[config.mk]
export PLATFORM = ihp-sg13g2
export DESIGN_NAME = float_add_seq_flat
export DESIGN_NICKNAME = d
export VERILOG_FILES = /design/src/rtl/float_add_seq_if.sv /design/src/rtl/float_add_seq.sv /design/src/flat_wrapper.sv
export SDC_FILE = /design/constraint.sdc
export NUM_CORES = 1
export LEC_CHECK = 0
export BUFFER_PORTS_ARGS = -buffer_cell sg13g2_buf_2
export CAP_MARGIN = 25
export CORE_ASPECT_RATIO = 0.75
export CORE_MARGIN = 20
export CORE_UTILIZATION = 39
export CTS_BUF_LIST = sg13g2_buf_16
export DETAILED_ROUTE_END_ITERATION = 16
export PLACE_DENSITY = 0.59
export SYNTH_ARGS = -nofsm -noshare
export SYNTH_HDL_FRONTEND = slang
export SYNTH_SLANG_ARGS = --single-unit
export TNS_END_PERCENT = 100
[constraint.sdc]
create_clock -name clk -period 6 [get_ports clk]
set_input_delay 0.3 -clock clk [delete_from_list [all_inputs] [get_ports clk]]
set_output_delay 0.3 -clock clk [all_outputs]
set_load 0.01 [all_outputs]
[src/rtl/float_add_seq_if.sv]
// Request/result bundle for the sequential floating-point adder.
//
// Handshake: the master raises req with a, b and sub stable; the slave takes
// them on the first rising edge where it is idle (busy low) and ignores req at
// every other time, so no request is ever queued. busy stays high from the
// cycle after acceptance through the completion cycle. ack is a one-cycle pulse
// in that completion cycle; out/overflow become valid with ack and hold until
// the next ack.
interface float_add_seq_if #(
  parameter int float_exp_width  = 8,
  parameter int float_mant_width = 23
);
  localparam int float_width = 1 + float_exp_width + float_mant_width;

  logic                   req;
  logic                   sub;
  logic [float_width-1:0] a;
  logic [float_width-1:0] b;
  logic                   busy;
  logic                   ack;
  logic [float_width-1:0] out;
  logic                   overflow;

  modport master (output req, sub, a, b, input busy, ack, out, overflow);
  modport slave  (input req, sub, a, b, output busy, ack, out, overflow);
endinterface

[src/rtl/float_add_seq.sv]
// Multi-cycle floating-point adder/subtractor: IDLE -> ALIGN -> ADD -> NORM
// (one step per cycle) -> DONE. No denormals, no rounding (truncation), and
// results that reach the all-ones exponent through a carry saturate.
module float_add_seq #(
  parameter int float_exp_width  = 8,
  parameter int float_mant_width = 23
) (
  input  logic                 clk,
  input  logic                 rst,
  float_add_seq_if.slave       bus,
  output logic [2:0]           o_dbg_state
);
  localparam int EW = float_exp_width;
  localparam int MW = float_mant_width;
  localparam int FW = 1 + EW + MW;
  localparam int IW = MW + 2;  // {carry, hidden, mant}

  localparam logic [EW:0] EXP_ONES = {1'b0, {EW{1'b1}}};
  localparam logic [EW:0] EXP_ONE  = (EW+1)'(1);
  localparam logic [EW:0] SHIFT_LIM = (EW+1)'(IW);

  typedef enum logic [2:0] {S_IDLE, S_ALIGN, S_ADD, S_NORM, S_DONE} state_t;

  state_t        r_state;
  logic          r_sign_a, r_sign_b, r_sign;
  logic [EW-1:0] r_exp_a, r_exp_b;
  logic [IW-1:0] r_man_a, r_man_b, r_man;
  logic [EW:0]   r_exp;   // one spare bit so a carry out of all-ones is seen
  logic          r_ovf;   // ADD carried into the all-ones exponent
  logic          r_busy, r_ack, r_overflow;
  logic [FW-1:0] r_out;

  // Operand decode at capture: exp==0 means exact zero.
  logic [EW-1:0] w_a_exp, w_b_exp;
  logic [IW-1:0] w_a_int, w_b_int;
  assign w_a_exp = bus.a[FW-2 -: EW];
  assign w_b_exp = bus.b[FW-2 -: EW];
  assign w_a_int = (w_a_exp == '0) ? '0 : {1'b0, 1'b1, bus.a[MW-1:0]};
  assign w_b_int = (w_b_exp == '0) ? '0 : {1'b0, 1'b1, bus.b[MW-1:0]};

  // Alignment: shift the smaller-exponent mantissa right, truncating.
  logic          w_a_ge;
  logic [EW-1:0] w_diff;
  logic [IW-1:0] w_small, w_shifted;
  assign w_a_ge    = (r_exp_a >= r_exp_b);
  assign w_diff    = w_a_ge ? (r_exp_a - r_exp_b) : (r_exp_b - r_exp_a);
  assign w_small   = w_a_ge ? r_man_b : r_man_a;
  assign w_shifted = ({1'b0, w_diff} >= SHIFT_LIM) ? '0 : (w_small >> w_diff);

  // Signed-magnitude add; the sum of two IW-bit mantissas with a clear top
  // bit cannot exceed IW bits.
  logic          w_same, w_a_gt, w_res_sign, w_carry;
  logic [IW-1:0] w_sum, w_dif, w_mag;
  logic [EW:0]   w_exp_inc;
  assign w_same     = (r_sign_a == r_sign_b);
  assign w_a_gt     = (r_man_a > r_man_b);
  assign w_sum      = r_man_a + r_man_b;
  assign w_dif      = w_a_gt ? (r_man_a - r_man_b) : (r_man_b - r_man_a);
  assign w_mag      = w_same ? w_sum : w_dif;
  assign w_res_sign = w_same ? r_sign_a :
                      (w_mag == '0) ? 1'b0 :
                      (w_a_gt ? r_sign_a : r_sign_b);
  assign w_carry    = w_mag[IW-1];
  assign w_exp_inc  = r_exp + EXP_ONE;

  // Sequencer and datapath registers; all outputs are registered here.
  always_ff @(posedge clk) begin
    if (!rst) begin
      r_state    <= S_IDLE;
      r_busy     <= 1'b0;
      r_ack      <= 1'b0;
      r_out      <= '0;
      r_overflow <= 1'b0;
      r_sign_a   <= 1'b0;
      r_sign_b   <= 1'b0;
      r_sign     <= 1'b0;
      r_exp_a    <= '0;
      r_exp_b    <= '0;
      r_man_a    <= '0;
      r_man_b    <= '0;
      r_man      <= '0;
      r_exp      <= '0;
      r_ovf      <= 1'b0;
    end else begin
      case (r_state)
        S_IDLE: begin
          if (bus.req) begin
            r_sign_a <= bus.a[FW-1];
            r_sign_b <= bus.b[FW-1] ^ bus.sub;
            r_exp_a  <= w_a_exp;
            r_exp_b  <= w_b_exp;
            r_man_a  <= w_a_int;
            r_man_b  <= w_b_int;
            r_busy   <= 1'b1;
            r_state  <= S_ALIGN;
          end
        end
        S_ALIGN: begin
          if (w_a_ge) begin
            r_man_b <= w_shifted;
            r_exp   <= {1'b0, r_exp_a};
          end else begin
            r_man_a <= w_shifted;
            r_exp   <= {1'b0, r_exp_b};
          end
          r_state <= S_ADD;
        end
        S_ADD: begin
          r_sign <= w_res_sign;
          if (w_carry) begin
            r_man <= w_mag >> 1;
            r_exp <= w_exp_inc;
            r_ovf <= (w_exp_inc >= EXP_ONES);
          end else begin
            r_man <= w_mag;
            r_ovf <= 1'b0;
          end
          r_state <= S_NORM;
        end
        S_NORM: begin
          if (r_ovf) begin
            r_out      <= {r_sign, {EW{1'b1}}, {MW{1'b0}}};
            r_overflow <= 1'b1;
            r_ack      <= 1'b1;
            r_state    <= S_DONE;
          end else if (r_man == '0) begin
            r_out      <= '0;
            r_overflow <= 1'b0;
            r_ack      <= 1'b1;
            r_state    <= S_DONE;
          end else if (r_man[MW]) begin
            r_out      <= {r_sign, r_exp[EW-1:0], r_man[MW-1:0]};
            r_overflow <= 1'b0;
            r_ack      <= 1'b1;
            r_state    <= S_DONE;
          end else if (r_exp == EXP_ONE) begin
            // Would need a denormal: flush to +0.
            r_out      <= '0;
            r_overflow <= 1'b0;
            r_ack      <= 1'b1;
            r_state    <= S_DONE;
          end else begin
            r_man <= r_man << 1;
            r_exp <= r_exp - EXP_ONE;
          end
        end
        S_DONE: begin
          r_ack   <= 1'b0;
          r_busy  <= 1'b0;
          r_state <= S_IDLE;
        end
        default: begin
          r_busy  <= 1'b0;
          r_ack   <= 1'b0;
          r_state <= S_IDLE;
        end
      endcase
    end
  end

  assign bus.busy     = r_busy;
  assign bus.ack      = r_ack;
  assign bus.out      = r_out;
  assign bus.overflow = r_overflow;
  assign o_dbg_state  = r_state;
endmodule

[src/flat_wrapper.sv]
// flat-port wrapper written by rule: the top's interface ports become plain ports
module float_add_seq_flat 
#(
  parameter int float_exp_width  = 8,
  parameter int float_mant_width = 23
)
  (clk, rst, o_dbg_state, bus_req, bus_sub, bus_a, bus_b, bus_busy, bus_ack, bus_out, bus_overflow);
  float_add_seq_if #(.float_exp_width(float_exp_width), .float_mant_width(float_mant_width)) bus_i ();
  input  logic clk;
  input  logic rst;
  output logic [2:0] o_dbg_state;
  input wire logic [$bits(bus_i.req)-1:0] bus_req;
  input wire logic [$bits(bus_i.sub)-1:0] bus_sub;
  input wire logic [$bits(bus_i.a)-1:0] bus_a;
  input wire logic [$bits(bus_i.b)-1:0] bus_b;
  output wire logic [$bits(bus_i.busy)-1:0] bus_busy;
  output wire logic [$bits(bus_i.ack)-1:0] bus_ack;
  output wire logic [$bits(bus_i.out)-1:0] bus_out;
  output wire logic [$bits(bus_i.overflow)-1:0] bus_overflow;
  assign bus_i.req = bus_req;
  assign bus_i.sub = bus_sub;
  assign bus_i.a = bus_a;
  assign bus_i.b = bus_b;
  assign bus_busy = bus_i.busy;
  assign bus_ack = bus_i.ack;
  assign bus_out = bus_i.out;
  assign bus_overflow = bus_i.overflow;
  float_add_seq #(.float_exp_width(float_exp_width), .float_mant_width(float_mant_width)) u_core (.clk(clk), .rst(rst), .bus(bus_i), .o_dbg_state(o_dbg_state));
endmodule
[ihp-sg13g2_excerpts/config.mk]
# Excerpt of ihp-sg13g2/config.mk
# A value set with ?= is a default, which the design's own settings replace.
export DONT_USE_CELLS += \
sg13g2_lgcp_1 \
sg13g2_sighold \
sg13g2_slgcp_1 \
sg13g2_dfrbp_2
export IO_PLACER_V ?= Metal2
export IO_PLACER_H ?= Metal3
export CORE_MARGIN ?= 17.5
export PLACE_DENSITY ?= 0.65
export MIN_ROUTING_LAYER    ?= Metal2
export MAX_ROUTING_LAYER    ?= Metal5
[ihp-sg13g2_excerpts/tech.lef]
# Excerpt of ihp-sg13g2/lef/sg13g2_tech.lef
LAYER Metal2
  TYPE ROUTING ;
  DIRECTION VERTICAL ;
  PITCH 0.48 ;
  WIDTH 0.20 ;
END Metal2
LAYER Metal3
  TYPE ROUTING ;
  DIRECTION HORIZONTAL ;
  PITCH 0.42 ;
  WIDTH 0.20 ;
END Metal3
LAYER Metal4
  TYPE ROUTING ;
  DIRECTION VERTICAL ;
  PITCH 0.48 ;
  WIDTH 0.20 ;
END Metal4
LAYER Metal5
  TYPE ROUTING ;
  DIRECTION HORIZONTAL ;
  PITCH 0.42 ;
  WIDTH 0.20 ;
END Metal5
# Excerpt of ihp-sg13g2/lef/sg13g2_stdcell.lef
SITE CoreSite
  CLASS CORE ;
  SIZE 0.48 BY 3.78 ;
END CoreSite
[ihp-sg13g2_excerpts/setRC.tcl]
# Excerpt of ihp-sg13g2/setRC.tcl
# kohm/um and pF/um, for estimates until the routed wires are extracted.
set_layer_rc -layer Metal2 -resistance 2.53519E-03 -capacitance 1.69121E-04
set_layer_rc -layer Metal3 -resistance 1.54329E-03 -capacitance 1.82832E-04
set_layer_rc -layer Metal4 -resistance 6.31424E-04 -capacitance 1.66454E-04
set_layer_rc -layer Metal5 -resistance 6.84051E-04 -capacitance 8.57431E-05
set_wire_rc -signal -resistance 2.07259E-03 -capacitance 1.73072E-04
set_wire_rc -clock -resistance 2.48603E-03 -capacitance 1.44812E-04
[ihp-sg13g2_excerpts/cells.lib]
/* An excerpt, not the whole library; the values are those that the flow read. Cells: for some kinds
   of gate, the type with the most total area after synthesis of run 1. It also covers part of the
   worst setup path after layout of run 1. Some of that path's arcs have their delay table, with
   only the index points near the path's slews and loads. Of an arc's conditions, only those that
   set its delay on the path are kept. Further tables are examples, with their first few index
   points only. Other cells, attributes and tables are omitted. */
/* ihp-sg13g2/lib/sg13g2_stdcell_typ_1p20V_25C.lib */
library (sg13g2_stdcell_typ_1p20V_25C) {
  delay_model : table_lookup;
  capacitive_load_unit (1,pf);
  leakage_power_unit : "1pW";
  time_unit : "1ns";
  voltage_unit : "1V";
  nom_temperature : 25;
  nom_voltage : 1.2;
  operating_conditions (sg13g2_stdcell_typ_1p20V_25C) {
    process : 1;
    temperature : 25;
    voltage : 1.2;
  }
  power_lut_template (POWER_7x7ds1) {
    variable_1 : input_transition_time;
    variable_2 : total_output_net_capacitance;
  }
  lu_table_template (TIMING_DELAY_7x7ds1) {
    variable_1 : input_net_transition;
    variable_2 : total_output_net_capacitance;
  }
  power_lut_template (passive_POWER_7x1ds1) {
    variable_1 : input_transition_time;
  }
  cell (sg13g2_a21oi_1) {
    area : 9.072;
    cell_leakage_power : 114.477;
    pin (Y) {
      direction : "output";
      function : "!((A1*A2)+B1)";
      internal_power () {
        related_pin : "B1";
        rise_power (POWER_7x7ds1) {
          index_1 ("0.0186, 0.0966");
          index_2 ("0.001, 0.0234, 0.039");
          values ( \
            "0.00220478, 0.00264468, 0.0026041", \
            "0.00214634, 0.00240001, 0.00244723" \
          );
        }
      }
    }
    pin (A1) {
      direction : "input";
      capacitance : 0.00301392;
    }
    pin (A2) {
      direction : "input";
      capacitance : 0.00304949;
    }
    pin (B1) {
      direction : "input";
      capacitance : 0.00287829;
    }
  }
  cell (sg13g2_a221oi_1) {
    area : 14.5152;
    pin (Y) {
      direction : "output";
      function : "!((A1*A2)+(B1*B2)+C1)";
      timing () {
        related_pin : "A2";
        timing_sense : negative_unate;
        timing_type : combinational;
        when : "(A1 * B1 * !B2 * !C1)";
        cell_rise (TIMING_DELAY_7x7ds1) {
          index_1 ("0.0186, 0.0966");
          index_2 ("0.0234, 0.039, 0.0648");
          values ( \
            "0.318279, 0.455509, 0.682144", \
            "0.349803, 0.48724, 0.714417" \
          );
        }
      }
    }
    pin (A1) {
      direction : "input";
      capacitance : 0.00296655;
    }
    pin (A2) {
      direction : "input";
      capacitance : 0.00300247;
    }
    pin (B1) {
      direction : "input";
      capacitance : 0.00292453;
    }
    pin (B2) {
      direction : "input";
      capacitance : 0.00302059;
    }
    pin (C1) {
      direction : "input";
      capacitance : 0.0028559;
    }
  }
  cell (sg13g2_dfrbpq_1) {
    area : 48.9888;
    cell_leakage_power : 510.516;
    pin (Q) {
      direction : "output";
      function : "IQ";
    }
    pin (CLK) {
      direction : "input";
      capacitance : 0.00276968;
      internal_power () {
        rise_power (passive_POWER_7x1ds1) {
          index_1 ("0.0186, 0.0966, 0.174");
          values ( \
            "0.0110468, 0.0106605, 0.0106869" \
          );
        }
      }
    }
    pin (D) {
      direction : "input";
      capacitance : 0.00141962;
    }
    pin (RESET_B) {
      direction : "input";
      capacitance : 0.00508666;
    }
    ff (IQ,IQN) {
      clear : "RESET_B'";
      clocked_on : "CLK";
      next_state : "D";
    }
  }
  cell (sg13g2_mux2_1) {
    area : 18.144;
    cell_leakage_power : 246.339;
    pin (X) {
      direction : "output";
      function : "(!S*A0)+(S*A1)";
      timing () {
        related_pin : "S";
        timing_sense : negative_unate;
        timing_type : combinational;
        when : "(A0 * !A1)";
        cell_fall (TIMING_DELAY_7x7ds1) {
          index_1 ("0.174, 0.3294");
          index_2 ("0.001, 0.0234");
          values ( \
            "0.193266, 0.259153", \
            "0.223782, 0.289763" \
          );
        }
      }
    }
    pin (A0) {
      direction : "input";
      capacitance : 0.00278055;
    }
    pin (A1) {
      direction : "input";
      capacitance : 0.00288461;
    }
    pin (S) {
      direction : "input";
      capacitance : 0.00505031;
    }
  }
  cell (sg13g2_nand2b_1) {
    area : 9.072;
    pin (Y) {
      direction : "output";
      function : "!(!A_N*B)";
      timing () {
        related_pin : "B";
        timing_sense : negative_unate;
        timing_type : combinational;
        cell_fall (TIMING_DELAY_7x7ds1) {
          index_1 ("0.0186, 0.0966, 0.174");
          index_2 ("0.001, 0.0234");
          values ( \
            "0.0378554, 0.132506", \
            "0.0611691, 0.167966", \
            "0.0754259, 0.198831" \
          );
        }
      }
    }
    pin (A_N) {
      direction : "input";
      capacitance : 0.00224218;
    }
    pin (B) {
      direction : "input";
      capacitance : 0.00302537;
    }
  }
  cell (sg13g2_o21ai_1) {
    area : 9.072;
    pin (Y) {
      direction : "output";
      function : "!((A1+A2)*B1)";
      timing () {
        related_pin : "B1";
        timing_sense : negative_unate;
        timing_type : combinational;
        when : "(!A1 * A2)";
        cell_fall (TIMING_DELAY_7x7ds1) {
          index_1 ("0.0186, 0.0966, 0.174");
          index_2 ("0.001, 0.0234");
          values ( \
            "0.0305325, 0.125421", \
            "0.0513187, 0.164905", \
            "0.0623565, 0.198658" \
          );
        }
      }
    }
    pin (A1) {
      direction : "input";
      capacitance : 0.00337155;
    }
    pin (A2) {
      direction : "input";
      capacitance : 0.0033406;
    }
    pin (B1) {
      direction : "input";
      capacitance : 0.00320963;
    }
  }
}
# == After elaboration in Yosys (flattened, before gate mapping) ==
# Index checks and enable logic that the tools add are counted.
# Widths: inputs -> output; s select.
# totals
regBits,142
in_bits,68
elab_cells,117
# classes
n_lt_le_gt_ge,4
mux,51
n_eq_ne,14
add_sub_neg,7
n_bitwise,3
shifts,1
reduce_logical,21
# ops
op,n
$mux 25,12
$pmux 25 s2,3
$mux 32,4
$mux 24,3
$logic_not 25->1,2
$sub 25x25->25,2
$mux 9,5
$pmux 9 s3,1
$add 25x25->25,1
$gt 25x25->1,1
$shr 25x8->25,1
$logic_not 8->1,2
$mux 8,2
$sub 8x8->8,2
$mux 3,5
$mux 1,13
$ne 2x2->1 const B,6
$pmux 3 s4,1
$reduce_and 2->1,5
$add 9x1->9 const B,1
$eq 9x1->1 const B,1
$ge 9x8->1 const B,1
$reduce_and 3->1,3
$sub 9x1->9 const B,1
other kinds (17),23

# == Depth between registers and ports, before layout ==
# Gate-level depths: netlist of run 1.
# depth
word_depth,6
ltp_mapped,20
mapped_depth_nobuf,13

# == Worst setup path after synthesis of run 1 ==
# No wires, ideal clock.
# synth_timing
kind,register -> register
start,register u_core.r_man_a[14]
end,register u_core.r_sign
synth_period_minus_slack_ns,2.317
slack_ns,3.683
t_required_ns,5.865
t_arrival_ns,2.182
stages_incl_launch_ff,18
path_cell_list,dfrbpq_1 > buf_8 > nand2b_2 > o21ai_1 > buf_4 > a21oi_2 > or3_1 > a221oi_1 > a21o_2 > buf_8 > buf_16 > mux2_2 > a21oi_1 > xor2_1 > nand3b_1 > or4_1 > nor4_2 > a221oi_1
# synth_via
elab_chain_len,6
# synth_lines
item,line_no,rtl
start: declaration,float_add_seq.sv:27,"logic [IW-1:0] r_man_a, r_man_b, r_man;"
start signal: assignment,float_add_seq.sv:92,r_man_a <= w_a_int;
start signal: assignment,float_add_seq.sv:103,r_man_a <= w_shifted;
$sub 25x25->25 or $gt 25x25->1 (tied branches),"float_add_seq.sv:58, float_add_seq.sv:56",
$mux 25,float_add_seq.sv:58,assign w_dif = w_a_gt ? (r_man_a - r_man_b) : (r_man_b - r_man_a);
$mux 25,float_add_seq.sv:59,assign w_mag = w_same ? w_sum : w_dif;
$logic_not 25->1,float_add_seq.sv:61,(w_mag == '0) ? 1'b0 :
$mux 1 *,float_add_seq.sv:61,
$mux 1 *,float_add_seq.sv:60,assign w_res_sign = w_same ? r_sign_a :
end signal: assignment,float_add_seq.sv:109,r_sign <= w_res_sign;
end: declaration,float_add_seq.sv:25,"logic r_sign_a, r_sign_b, r_sign;"
# Mark *: on every way between the ends. The rest lies on a longest branch, timed or not.
# A chain may end at the register's enable or synchronous reset.

# == Worst setup path in the final report of run 1 ==
# layout_timing
start,register u_core.r_exp_a[1]
end,register u_core.r_man_a[7]
# layout_via
elab_chain_len,6
# layout_lines
item,line_no,rtl
start: declaration,float_add_seq.sv:26,"logic [EW-1:0] r_exp_a, r_exp_b;"
start signal: assignment,float_add_seq.sv:90,r_exp_a <= w_a_exp;
$sub 8x8->8 or $ge 8x8->1 (tied branches),"float_add_seq.sv:46, float_add_seq.sv:45",
$mux 8 or $mux 25 (tied branches),"float_add_seq.sv:46, float_add_seq.sv:47",
$shr 25x8->25 or $ge 8x5->1 (tied branches),float_add_seq.sv:48,"assign w_shifted = ({1'b0, w_diff} >= SHIFT_LIM) ? '0 : (w_small >> w_diff);"
$mux 25,float_add_seq.sv:48,
$mux 25,float_add_seq.sv:99,if (w_a_ge) begin
$pmux 25 s2,float_add_seq.sv:85,case (r_state)
# Parallel ways exist; a longest one is shown, timed or not. The select of a mux whose other input is x is not followed.

# == The excerpt's cells in the synthesized netlist of run 1 ==
# synth_cell_usage
cell,n,area_um2
dfrbpq_1,141,6907.4
a21oi_1,310,2812.3
mux2_1,94,1705.5
o21ai_1,181,1642.0
a221oi_1,72,1045.1
nand2b_1,61,553.4
other types (37),1104,10639.9
total,1963,25305.7

# == Cell delays on the worst setup path of the routed design of run 1 ==
# With extracted wires. A load is pins plus wire; the timer also models wire resistance, so a delay can differ from the table's value at that load.
# layout_launch
kind,register -> register
launch_clock_arrival_ns,0.2960
# layout_path_arcs
cell,arc,edge_in_out,wire_delay_in_ns,input_transition_ns,load_pF,arc_delay_ns,out_arrival_ns
dfrbpq_1,CLK -> Q,rise -> rise,0.0000,0.0196,0.0303,0.2408,0.5369
nand2b_1,B -> Y,rise -> fall,0.0004,0.1283,0.0074,0.0996,0.6369
a221oi_1,B1 -> Y,fall -> rise,0.0000,0.0653,0.0102,0.1948,0.8317
o21ai_1,A2 -> Y,rise -> fall,0.0001,0.1893,0.0081,0.1167,0.9486
a21o_1,A2 -> X,fall -> fall,0.0001,0.0751,0.0044,0.1330,1.0816
a22oi_1,B2 -> Y,fall -> rise,0.0000,0.0314,0.0252,0.1972,1.2788
buf_1,A -> X,rise -> rise,0.0002,0.2392,0.0432,0.2389,1.5180
mux2_1,S -> X,rise -> fall,0.0009,0.1817,0.0056,0.2082,1.7271
xor2_1,B -> X,fall -> rise,0.0000,0.0420,0.0480,0.3342,2.0614
buf_1,A -> X,rise -> rise,0.0018,0.4139,0.0465,0.2789,2.3422
buf_1,A -> X,rise -> rise,0.0006,0.1952,0.0516,0.2532,2.5960
mux2_1,S -> X,rise -> fall,0.0009,0.2150,0.0133,0.2373,2.8342
nand2_1,B -> Y,fall -> rise,0.0003,0.0662,0.0062,0.0596,2.8940
o21ai_1,B1 -> Y,rise -> fall,0.0001,0.0460,0.0053,0.0574,2.9515
a221oi_1,A2 -> Y,fall -> rise,0.0000,0.0544,0.0365,0.4470,3.3985
a221oi_1,B2 -> Y,rise -> fall,0.0018,0.5062,0.0043,0.1762,3.5766
# layout_capture
t_arrival_ns,3.5766
t_required_ns,6.1471
slack_ns,2.5705

==> results.toml, run 1 <==
[global_routing]
grt_pass1_vias = 15000
grt_max_degree = 17
grt_overflow = 0
grt_use_total_pct = 10.3
use_metal3_pct = 19.1
use_metal4_pct = 0.131
busiest_layer = "Metal2"
use_metal2_pct = 21.9
antenna_found_initial = 0
grt_pass1_wl_mm = 105

[clocking]
cts-buffers-inserted = 49
hold_buffers = 0
clk_pin_slew_worst_paths_ns = 0.02
postCtsSetupRepairBufs = 0
cts_tree = "done"
h-tree-depth = 5
cts_sinks = 141
cts_buffer_depth = 3
clock_latency_ns = 0.30
cts_resized = 0
root_buffer = "buf_16"

[floorplanning]
start_util_pct = 40.0
die_x_um = 334
die_area_mm2 = 0.0871
ios = 106
core_mm2 = 0.0633
die_h_um = 261
tap_cells = 0
rows = 57

[setup_path]
crit_chain = "nand2b_1 > a221oi_1 > o21ai_1 > a21o_1 > a22oi_1 > buf_1 > mux2_1 > xor2_1 > buf_1 > buf_1 > mux2_1 > nand2_1 > o21ai_1 > a221oi_1 > a221oi_1"
required_ns = 6.15
critPathArrivalTime_ns = 3.58
worst-setup-path-type = "flop to flop"
critPathBufInv = 3
critPathMaxStageDelay_ns = 0.45
crit_fanout = 8
endpoint_kind = "flop"
startpoint_type = "flop"
path_delay_family = "compound AO/OA/AOI/OAI gates"
crit_slowest_cell = "a221oi_1"

[finish]
synthToLayoutAreaGrowth_pct = 10.9
layout_commonest_cell = "a21oi_1"
final_net_count = 2245
n_antenna_cell = 0
drive_gt1_share_pct = 8.87
nFillCells = 4056
final_cell_mix = "310 x a21oi_1, 193 x nor2_1, 181 x o21ai_1, 169 x buf_1, 160 x nand2_1"
final_cells = 2188

[sta]
tns_ns = 0
rsz0062_at_grt = "no"
tightestPinTransition_ns = 0.615
setup_viol = 0
maxSlewHeadroom_pct = 75.5
fin_ws_ns = 2.57
fmax_mhz = 292
drv_fanout = 1
hold_viol = 0
maxSlewViolCount = 0
worst_clock_skew_ns = 0.0101
finalCritPeriodShare_pct = 57.2
finalCriticalPeriod_ns = 3.43

[outcome]
status = "finished with violations"
violations = "max-fanout violations"

[logic_synthesis]
netlist.area_leader.share_pct = 27.3
synth_cell_types = 43
synth_compound_area_share_pct = 25.1
netlist_instances = 1963
syn_avg_cell_area_um2 = 12.9
syn-cell-area_mm2 = 0.0253
yosys_warnings = 1
synth-xor-area-share_pct = 3.44
synth_mux_area_share_pct = 7.20
ys_seq_elements = 141
synth-simple-area-share_pct = 25.1
yosys.area.top_type = "dfrbpq_1"
synth_area_leaders = "dfrbpq_1 27%, a21oi_1 11%, mux2_1 6.7%"
ys_seq_area_share_pct = 27.3
synth_comb_area_leader = "simple AND/OR/NAND/NOR gates"

[routing]
avgViaCountPerCell = 6.77
ant_nets = 0
first_iter_violations = 1077
firstDrtPassIters = 5
totalWireLength_mm = 69.3
wl_per_cell_um = 31.7
drc = 0
vias = 14800

[power_and_ir_drop]
vdd_ir_drop_max_v = 0.00904
powerDensity_mw_per_mm2 = 179
p_leak_nw = 2310

[placement]
gp_congestion = 0.565
port_buffers = 105
dpl_worst_slack_ns = 2.63
dp_cells = 2126
hpwl_mm = 56.8

[run]
drv_cap = 0

[hold_path]
min_path_type = "input port to flop"
layer usage:
metal / vias up / wire length [um]
Metal1: 7260 / -
Metal2: 6989 / 30500
Metal3: 538 / 35100
Metal4: 32 / 3010
Metal5: - / 705
through the flow:
| step | cell area (um^2) | hold slack [ns] | power (mW) | utilization [%] |
|---|---|---|---|---|
| 2_1_floorplan | 26300 | 0.288 | 3.00 | - |
| 3_3_place_gp | 25800 | 0.284 | 3.32 | 40.7 |
| 3_5_place_dp | 25800 | 0.288 | 3.33 | 40.7 |
| 4_1_cts | 28100 | 0.145 | 4.97 | 44.3 |
| 5_1_grt | 28100 | 0.134 | 5.23 | 44.3 |
| 6_report | 28100 | 0.188 | 5.02 | 44.3 |
final cells by class:
type	count	area, um^2	share of cell area (%)
clock buffers	49	2220	7.92
clock inverters	13	70.8	0.252
inverters	47	261	0.931
multi-input cells	1523	15400	54.9
flip-flops and latches	141	6910	24.6
tie cells	141	1020	3.65
repair buffers	274	2180	7.76
worst register-to-register path, stage delays in order (launching register included):
cell and delay, ns:
dfrbpq_1 0.24, nand2b_1 0.10, a221oi_1 0.19, o21ai_1 0.12, a21o_1 0.13, a22oi_1 0.20, buf_1 0.24, mux2_1 0.21
xor2_1 0.33, buf_1 0.28, buf_1 0.25, mux2_1 0.24, nand2_1 0.06, o21ai_1 0.06, a221oi_1 0.45, a221oi_1 0.18
synthesized netlist by cell type:
master / number
or3_1: 6
a221oi_1: 72
a21o_1: 25
and2_1: 35
inv_2: 3
nor2_2: 4
a22oi_1: 40
buf_16: 4
mux2_1: 94
o21ai_1: 181
nand3b_1: 7
buf_1: 132
dfrbpq_1: 141
nand3_1: 74
or4_1: 6
a21o_2: 1
inv_1: 44
nor2b_2: 9
mux4_1: 2
a21oi_2: 6
nand4_1: 19
nor2b_1: 46
buf_2: 53
mux2_2: 2
xor2_1: 28
buf_8: 23
and4_1: 3
buf_4: 39
and3_1: 15
nand2_2: 3
nand2b_2: 2
nor4_1: 21
nor4_2: 6
or2_1: 16
nor3_2: 2
tiehi: 1
nor2_1: 193
a21oi_1: 310
nor3_1: 40
nand2_1: 160
and2_2: 2
xnor2_1: 32
nand2b_1: 61
kinds of logic (layout without fill, tap and decap cells):
| logic type | count (synthesis) | after routing |
|---|---|---|
| and+or+nand+nor | 730 | 730 |
| AOI/OAI and AO/OA | 635 | 635 |
| buffers and inverters | 298 | 383 |
| DFF | 141 | 141 |
| muxes | 98 | 98 |
| xor gates and xnor gates | 60 | 60 |
| other | 1 | 141 |
registers in the layout, indices dropped and copies added (netlist names):
name                 flops
u_core.r_sign_b          1
u_core.r_exp             9
u_core.bus.ack           1
u_core.r_exp_a           8
u_core.bus.out          32
u_core.bus.busy          1
u_core.r_sign            1
u_core.r_man_b          25
u_core.r_ovf             1
u_core.r_man_a          25
u_core.r_exp_b           8
u_core.o_dbg_state       3
u_core.bus.overflow      1
u_core.r_man            24
u_core.r_sign_a          1
path summary, 6_finish.rpt:
kind / depth (start not counted) / slack [ns] / startpoint / endpoint
max: 15 / 2.57 / u_core.r_exp_a[1] / u_core.r_man_a[7]
min: 3 / 0.19 / bus_a[23] / u_core.r_exp_a[0]
max reg2reg: 15 / 2.57 / u_core.r_exp_a[1] / u_core.r_man_a[7]
min reg2reg: 2 / 0.29 / u_core.bus.out[14] / u_core.bus.out[14]
power by group:
group | switching [mW] | internal, mW | total, mW
logic | 1.20 | 0.697 | 1.90
clock network | 0.434 | 1.19 | 1.62
registers | 0.0918 | 1.40 | 1.49
total | 1.73 | 3.28 | 5.02
No activity file was read; power rests on OpenSTA's default activity.
==> run 2: changes to the inputs <==
ABC_AREA = 1   (was default)
PLACE_DENSITY = 0.62   (was 0.59)
clock period = 2.8 ns   (was 6 ns; I/O delays follow)
==> run 2 against run 1 <==
Compared with the run above: critical path depth up 14; wire length down 6.3%; sequential share of layout area down 0.73 points; the flow still finishes with violations (max-fanout violations); worst setup slack worse by 2.5 ns; final area up 4.1%; count of clock-buffer cells in the layout unchanged; area after synthesis down 6.0%; largest cell class unchanged; worst hold slack worse by 0.13 ns; global-route usage down 0.39 points; clock power up 120%.
==> results.toml, run 2 <==
[outcome]
violations = "max-fanout violations"
status = "finished with violations"

[finish]
nFillCells = 3694
drive_gt1_share_pct = 19.1
synthToLayoutAreaGrowth_pct = 22.8
final_net_count = 2587
final_cell_mix = "284 x nand2_1, 280 x buf_1, 277 x a21oi_1, 207 x nand3_1, 203 x inv_1"
final_cells = 2530
layout_commonest_cell = "nand2_1"
largest_reg_flops = 32
n_antenna_cell = 0

[global_routing]
busiest_layer = "Metal2"
grt_pass1_vias = 14600
grt_pass1_wl_mm = 96.9
antenna_found_initial = 0
use_metal3_pct = 18.0
grt_use_total_pct = 9.92
use_metal4_pct = 0.0362
use_metal2_pct = 21.9
grt_overflow = 0
grt_max_degree = 17

[clocking]
clock_latency_ns = 0.29
cts_buffer_depth = 3
h-tree-depth = 5
root_buffer = "buf_16"
clk_pin_slew_worst_paths_ns = 0.02
cts_sinks = 141
cts_tree = "done"
cts-buffers-inserted = 49

[sta]
finalCriticalPeriod_ns = 2.68
finalCritPeriodShare_pct = 95.8
tightestPinTransition_ns = 0.501
fmax_mhz = 373
maxSlewViolCount = 0
rsz0062_at_grt = "yes"
hold_viol = 0
setup_viol = 0
worst_clock_skew_ns = 0.0102
hold_slack_ns = 0.0595
maxSlewHeadroom_pct = 80.0
drv_fanout = 1

[hold_path]
min_path_cells = 3
min_path_type = "input port to flop"
hold-path-endpoint = "u_core.r_man_b[5]"
hold_path.startpoint = "bus_b[5]"

[setup_path]
worst-setup-path-type = "flop to flop"
crit_fanout = 8
cpMostUsedCell = "nand2_2"
critPathArrivalTime_ns = 2.84
regToRegEndpoint = "u_core.r_sign"
r2r-start = "u_core.r_man_a[13]"
ff2ff_path_depth = 29
required_ns = 2.96
endpoint_kind = "flop"
startpoint_type = "flop"
rrSetupSlack_ns = 0.12
critPathMaxStageDelay_ns = 0.22
crit_slowest_cell = "dfrbpq_2"

[logic_synthesis]
yosys_warnings = 1
synthFlopType = "dfrbpq_1"
ys_seq_area_share_pct = 29.0
ys_seq_elements = 141
netlist.area_leader.share_pct = 29.0
synth_cell_types = 35
netlist_instances = 2048
syn-cell-area_mm2 = 0.0238
ys_top_cells_by_count = "322 x nand2_1, 279 x a21oi_1, 207 x nand3_1"
synth_area_leaders = "dfrbpq_1 29%, a21oi_1 11%, nand2_1 9.8%"
yosysMostFrequentCell = "nand2_1"
yosys.area.top_type = "dfrbpq_1"
syn_avg_cell_area_um2 = 11.6

[floorplanning]
die_h_um = 254
rows = 55
die_x_um = 325
die_area_mm2 = 0.0826
tap_cells = 0
core_mm2 = 0.0592
start_util_pct = 40.2
ios = 106

[routing]
metal2_length_mm = 30.0
firstDrtPassIters = 5
totalWireLength_mm = 64.9
wl_metal4_mm = 2.81
avgViaCountPerCell = 5.92
wl_metal3_mm = 32.1
drc = 0
vias = 15000
wl_per_cell_um = 25.7
ant_nets = 0
first_iter_violations = 821

[power_and_ir_drop]
vdd_ir_drop_max_v = 0.0179
powerDensity_mw_per_mm2 = 440
p_total_mw = 12.9
p_leak_nw = 2010

[placement]
gp_congestion = 0.543
dp_cells = 2377
port_buffers = 105
hpwl_mm = 52.7

[run]
drv_cap = 0
-- run 2: logic make-up after synthesis --
group                     count (synthesis)  share of synthesized area, %
xor gates and xnor gates                 32                          1.95
buffers and inverters                   398                          13.9
other                                     1                        0.0305
and+or+nand+nor                         932                          33.1
muxes                                     4                         0.305
AOI/OAI and AO/OA                       540                          21.7
DFF                                     141                          29.0
-- run 2: power breakdown --
group	internal [mW]	total [mW]	switching (mW)
clock	2.55	3.49	0.944
combinational	2.17	6.02	3.85
sequential	3.12	3.35	0.231
-- run 2: repair_timing --
item                                    CTS  global route
endpoints found under the setup margin    2            84
setup buffers                             0            91
cloned                                    0             0
hold buffers                              0             1
pin swaps                                 0            67
gates resized for setup                   2           146
hold endpoints to repair                  0             1
-- run 2: worst max-delay path by stage --
stage	startpoint	cells past startpoint	to	slack, ns
2_1_floorplan	u_core.r_man_a[18]	30	u_core.r_sign	0.39
3_3_place_gp	u_core.r_man_a[19]	30	u_core.r_sign	-0.03
3_5_place_dp	u_core.r_man_a[19]	30	u_core.r_sign	-0.01
4_1_cts	u_core.r_man_a[19]	30	u_core.r_sign	0.01
5_1_grt	u_core.r_man_a[10]	25	u_core.r_sign	-0.10
6_report	u_core.r_man_a[13]	29	u_core.r_sign	0.12
-- run 2: final cells by class --
| class | count | area (um^2) | share of cell area (%) |
|---|---|---|---|
| inverters | 241 | 1460 | 4.99 |
| clock buffers | 49 | 2220 | 7.60 |
| multi-input cells | 1508 | 13800 | 47.3 |
| clock inverters | 13 | 70.8 | 0.242 |
| tie cells | 141 | 1020 | 3.50 |
| flip-flops and latches | 141 | 6980 | 23.9 |
| repair buffers | 437 | 3630 | 12.4 |
-- run 2: worst max-delay path, delay by kind of cell, from the launching register on --
family,cells,cell delay (ns)
compound gates,1,0.04
flops,1,0.22
simple gates,26,2.13
buf+inv,2,0.17
-- run 2: per-stage QoR --
| step | util, % | TNS [ns] | instance area [um^2] | setup slack (ns) |
|---|---|---|---|---|
| 3_3_place_gp | 43.6 | -0.0253 | 25800 | -0.0253 |
| 5_1_grt | 49.4 | -1.70 | 29200 | -0.103 |
| 4_1_cts | 47.5 | 0 | 28100 | 0.0103 |
| 6_report | 49.4 | 0 | 29200 | 0.118 |
| 3_5_place_dp | 43.6 | -0.0104 | 25800 | -0.0104 |
| 2_1_floorplan | - | 0 | 24800 | 0.387 |
-- run 2: metal layers --
metal | share of wire [%] | up-vias
Metal1 | - | 7678
Metal2 | 46 | 6816
Metal3 | 49 | 479
Metal4 | 4.3 | 7
Metal5 | 0.049 | -
==> run 3: changes to the inputs <==
CORE_MARGIN = default   (was 20)
clock period = 2.3 ns   (was 2.8 ns; I/O delays follow)
==> run 3 against run 2 <==
Compared with the run above: the flow finishes with violations (max-fanout violations, negative setup slack); wire length grew 11%; core utilization grew 7.6 points; count of clock-buffer cells in the layout is the same; cell count grew 19%; largest power group unchanged.
==> results.toml, run 3 (synthesis results as in run 2) <==
[setup_path]
ff2ff_path_depth = 32
critPathMaxStageDelay_ns = 0.19
r2r-start = "u_core.r_man_b[14]"
critPathBufInv = 6
cpMostUsedCell = "nor2_2"
critPathArrivalTime_ns = 2.90
worst-setup-path-type = "flop to flop"
crit_fanout = 8
endpoint_kind = "flop"
path_delay_family = "simple AND/OR/NAND/NOR gates"
rrSetupSlack_ns = -0.42
crit_slowest_cell = "dfrbpq_2"
startpoint_type = "flop"
regToRegEndpoint = "u_core.r_sign"
required_ns = 2.48

[global_routing]
grt_max_degree = 17
grt_pass1_vias = 16500
antenna_found_initial = 0
grt_pass1_wl_mm = 108
grt_overflow = 0
grt_use_total_pct = 11.5

[power_and_ir_drop]
p_leak_nw = 1830
powerDensity_mw_per_mm2 = 528
vdd_ir_drop_max_v = 0.0215
power_frac_comb_pct = 54.3
p_total_mw = 18.1
intPower_mw = 11.2
power.switching_mw = 6.91
p_clk_share_pct = 23.5
sequentialPowerShare_pct = 22.3
p_sw_share_pct = 38.1

[sta]
finalCriticalPeriod_ns = 2.72
drv_fanout = 1
maxSlewViolCount = 0
hold_viol = 0
maxSlewHeadroom_pct = 86.2
tightestPinTransition_ns = 0.347
rsz0062_at_grt = "yes"
hold_slack_ns = 0.0464
setup_viol = 84
finalCritPeriodShare_pct = 118
fmax_mhz = 367
fin_ws_ns = -0.423
worst_clock_skew_ns = 0.0116

[finish]
n_antenna_cell = 0
largest_reg_flops = 32
layout_commonest_cell = "buf_1"
finish.utilization_pct = 57.0
final_net_count = 3080
nFillCells = 3522
synthToLayoutAreaGrowth_pct = 44.4
drive_gt1_share_pct = 22.1
final_cell_mix = "696 x buf_1, 242 x nand2_1, 235 x a21oi_1, 207 x inv_1, 207 x nand3_1"

[routing]
firstDrtPassIters = 5
first_iter_violations = 1016
totalWireLength_mm = 71.8
drc = 0
avgViaCountPerCell = 5.59
vias = 16900
ant_nets = 0
wl_per_cell_um = 23.7

[clocking]
cts-buffers-inserted = 49
root_buffer = "buf_16"
cts_sinks = 141
clk_pin_slew_worst_paths_ns = 0.02
h-tree-depth = 5
cts_tree = "done"
clock_latency_ns = 0.30
cts_buffer_depth = 3

[floorplanning]
die_area_mm2 = 0.0797
rows = 56
die_h_um = 249
core_mm2 = 0.0603
start_util_pct = 39.5
tap_cells = 0
die_x_um = 320
ios = 106

[placement]
gp_congestion = 0.558
port_buffers = 105
hpwl_mm = 55.8

[hold_path]
hold-path-endpoint = "u_core.r_man_b[12]"
min_path_type = "input port to flop"
min_path_cells = 3
hold_path.startpoint = "bus_b[12]"

[outcome]
violations = "max-fanout violations, negative setup slack"
status = "finished with violations"

[run]
drv_cap = 0
run 3: cell count changes in the layout (fill, tap and decap cells not counted), moves of 37 or more:
| cell | delta |
|---|---|
| nand2_1 | -42 |
| a21oi_2 | +42 |
| buf_1 | +416 |
| a21oi_1 | -42 |
| buf_8 | +37 |
| nand2_2 | +42 |
run 3: worst max-delay path by stage:
stage,startpoint,endpoint,cells after the start
floorplan,u_core.r_man_a[18],u_core.r_sign,30
global placement,u_core.r_man_b[3],u_core.r_sign,25
detailed placement,u_core.r_exp_b[2],u_core.r_man_a[1],27
CTS,u_core.r_man_b[2],u_core.r_sign,27
global route,u_core.r_exp_b[3],u_core.r_man_b[18],29
finish,u_core.r_man_b[14],u_core.r_sign,32
run 3: layer usage:
layer   vias to the layer above  global-route usage [%]  wire length, um
Metal1                     8658                       -                -
Metal2                     7555                    26.4            34000
Metal3                      675                    19.7            33500
Metal4                       19                   0.573             4190
Metal5                        -                       0              109
run 3: final cells by class:
cell class	count	area, um^2	area share [%]
repair buffers	930	8200	23.9
clock inverters	13	70.8	0.206
inverters	241	1470	4.27
clock buffers	49	2220	6.47
tie cells	141	1020	2.98
multi-input cells	1508	14400	42.0
flip-flops and latches	141	6950	20.2
run 3: power groups by stage:
| stage | clock [mW] | sequential, mW | combinational (mW) |
|---|---|---|---|
| finish | 4.25 | 4.04 | 9.83 |
| global route | 4.40 | 4.07 | 10.6 |
| CTS | 4.27 | 4.02 | 8.85 |
| detailed placement | 0 | 4.03 | 7.82 |
| global placement | 0 | 4.02 | 7.75 |
| floorplan | 0 | 3.89 | 5.07 |
run 3: metrics by stage:
step | TNS, ns | instances | setup WS [ns] | cell area [um^2]
2_1_floorplan | -0.0835 | 2188 | -0.0835 | 24800
3_3_place_gp | -15.99 | 2773 | -0.360 | 29000
3_5_place_dp | -24.86 | 2774 | -0.441 | 29000
4_1_cts | -13.33 | 2969 | -0.244 | 33300
5_1_grt | -41.22 | 3023 | -0.587 | 34400
6_report | -21.72 | 3023 | -0.423 | 34400
run 3: repair_timing:
action,CTS,global route
cloned,0,0
setup endpoints to repair,84,87
gates resized for setup,206,136
hold buffers,1,0
setup buffers,149,85
endpoints found under the hold margin,1,0
pin swaps,118,145
run 3: worst register-to-register path, delay by kind of cell (launching register included):
family	cells	stage delay (ns)
simple gates	25	1.91
buf+inv	6	0.46
flops	1	0.19
compound gates	1	0.05
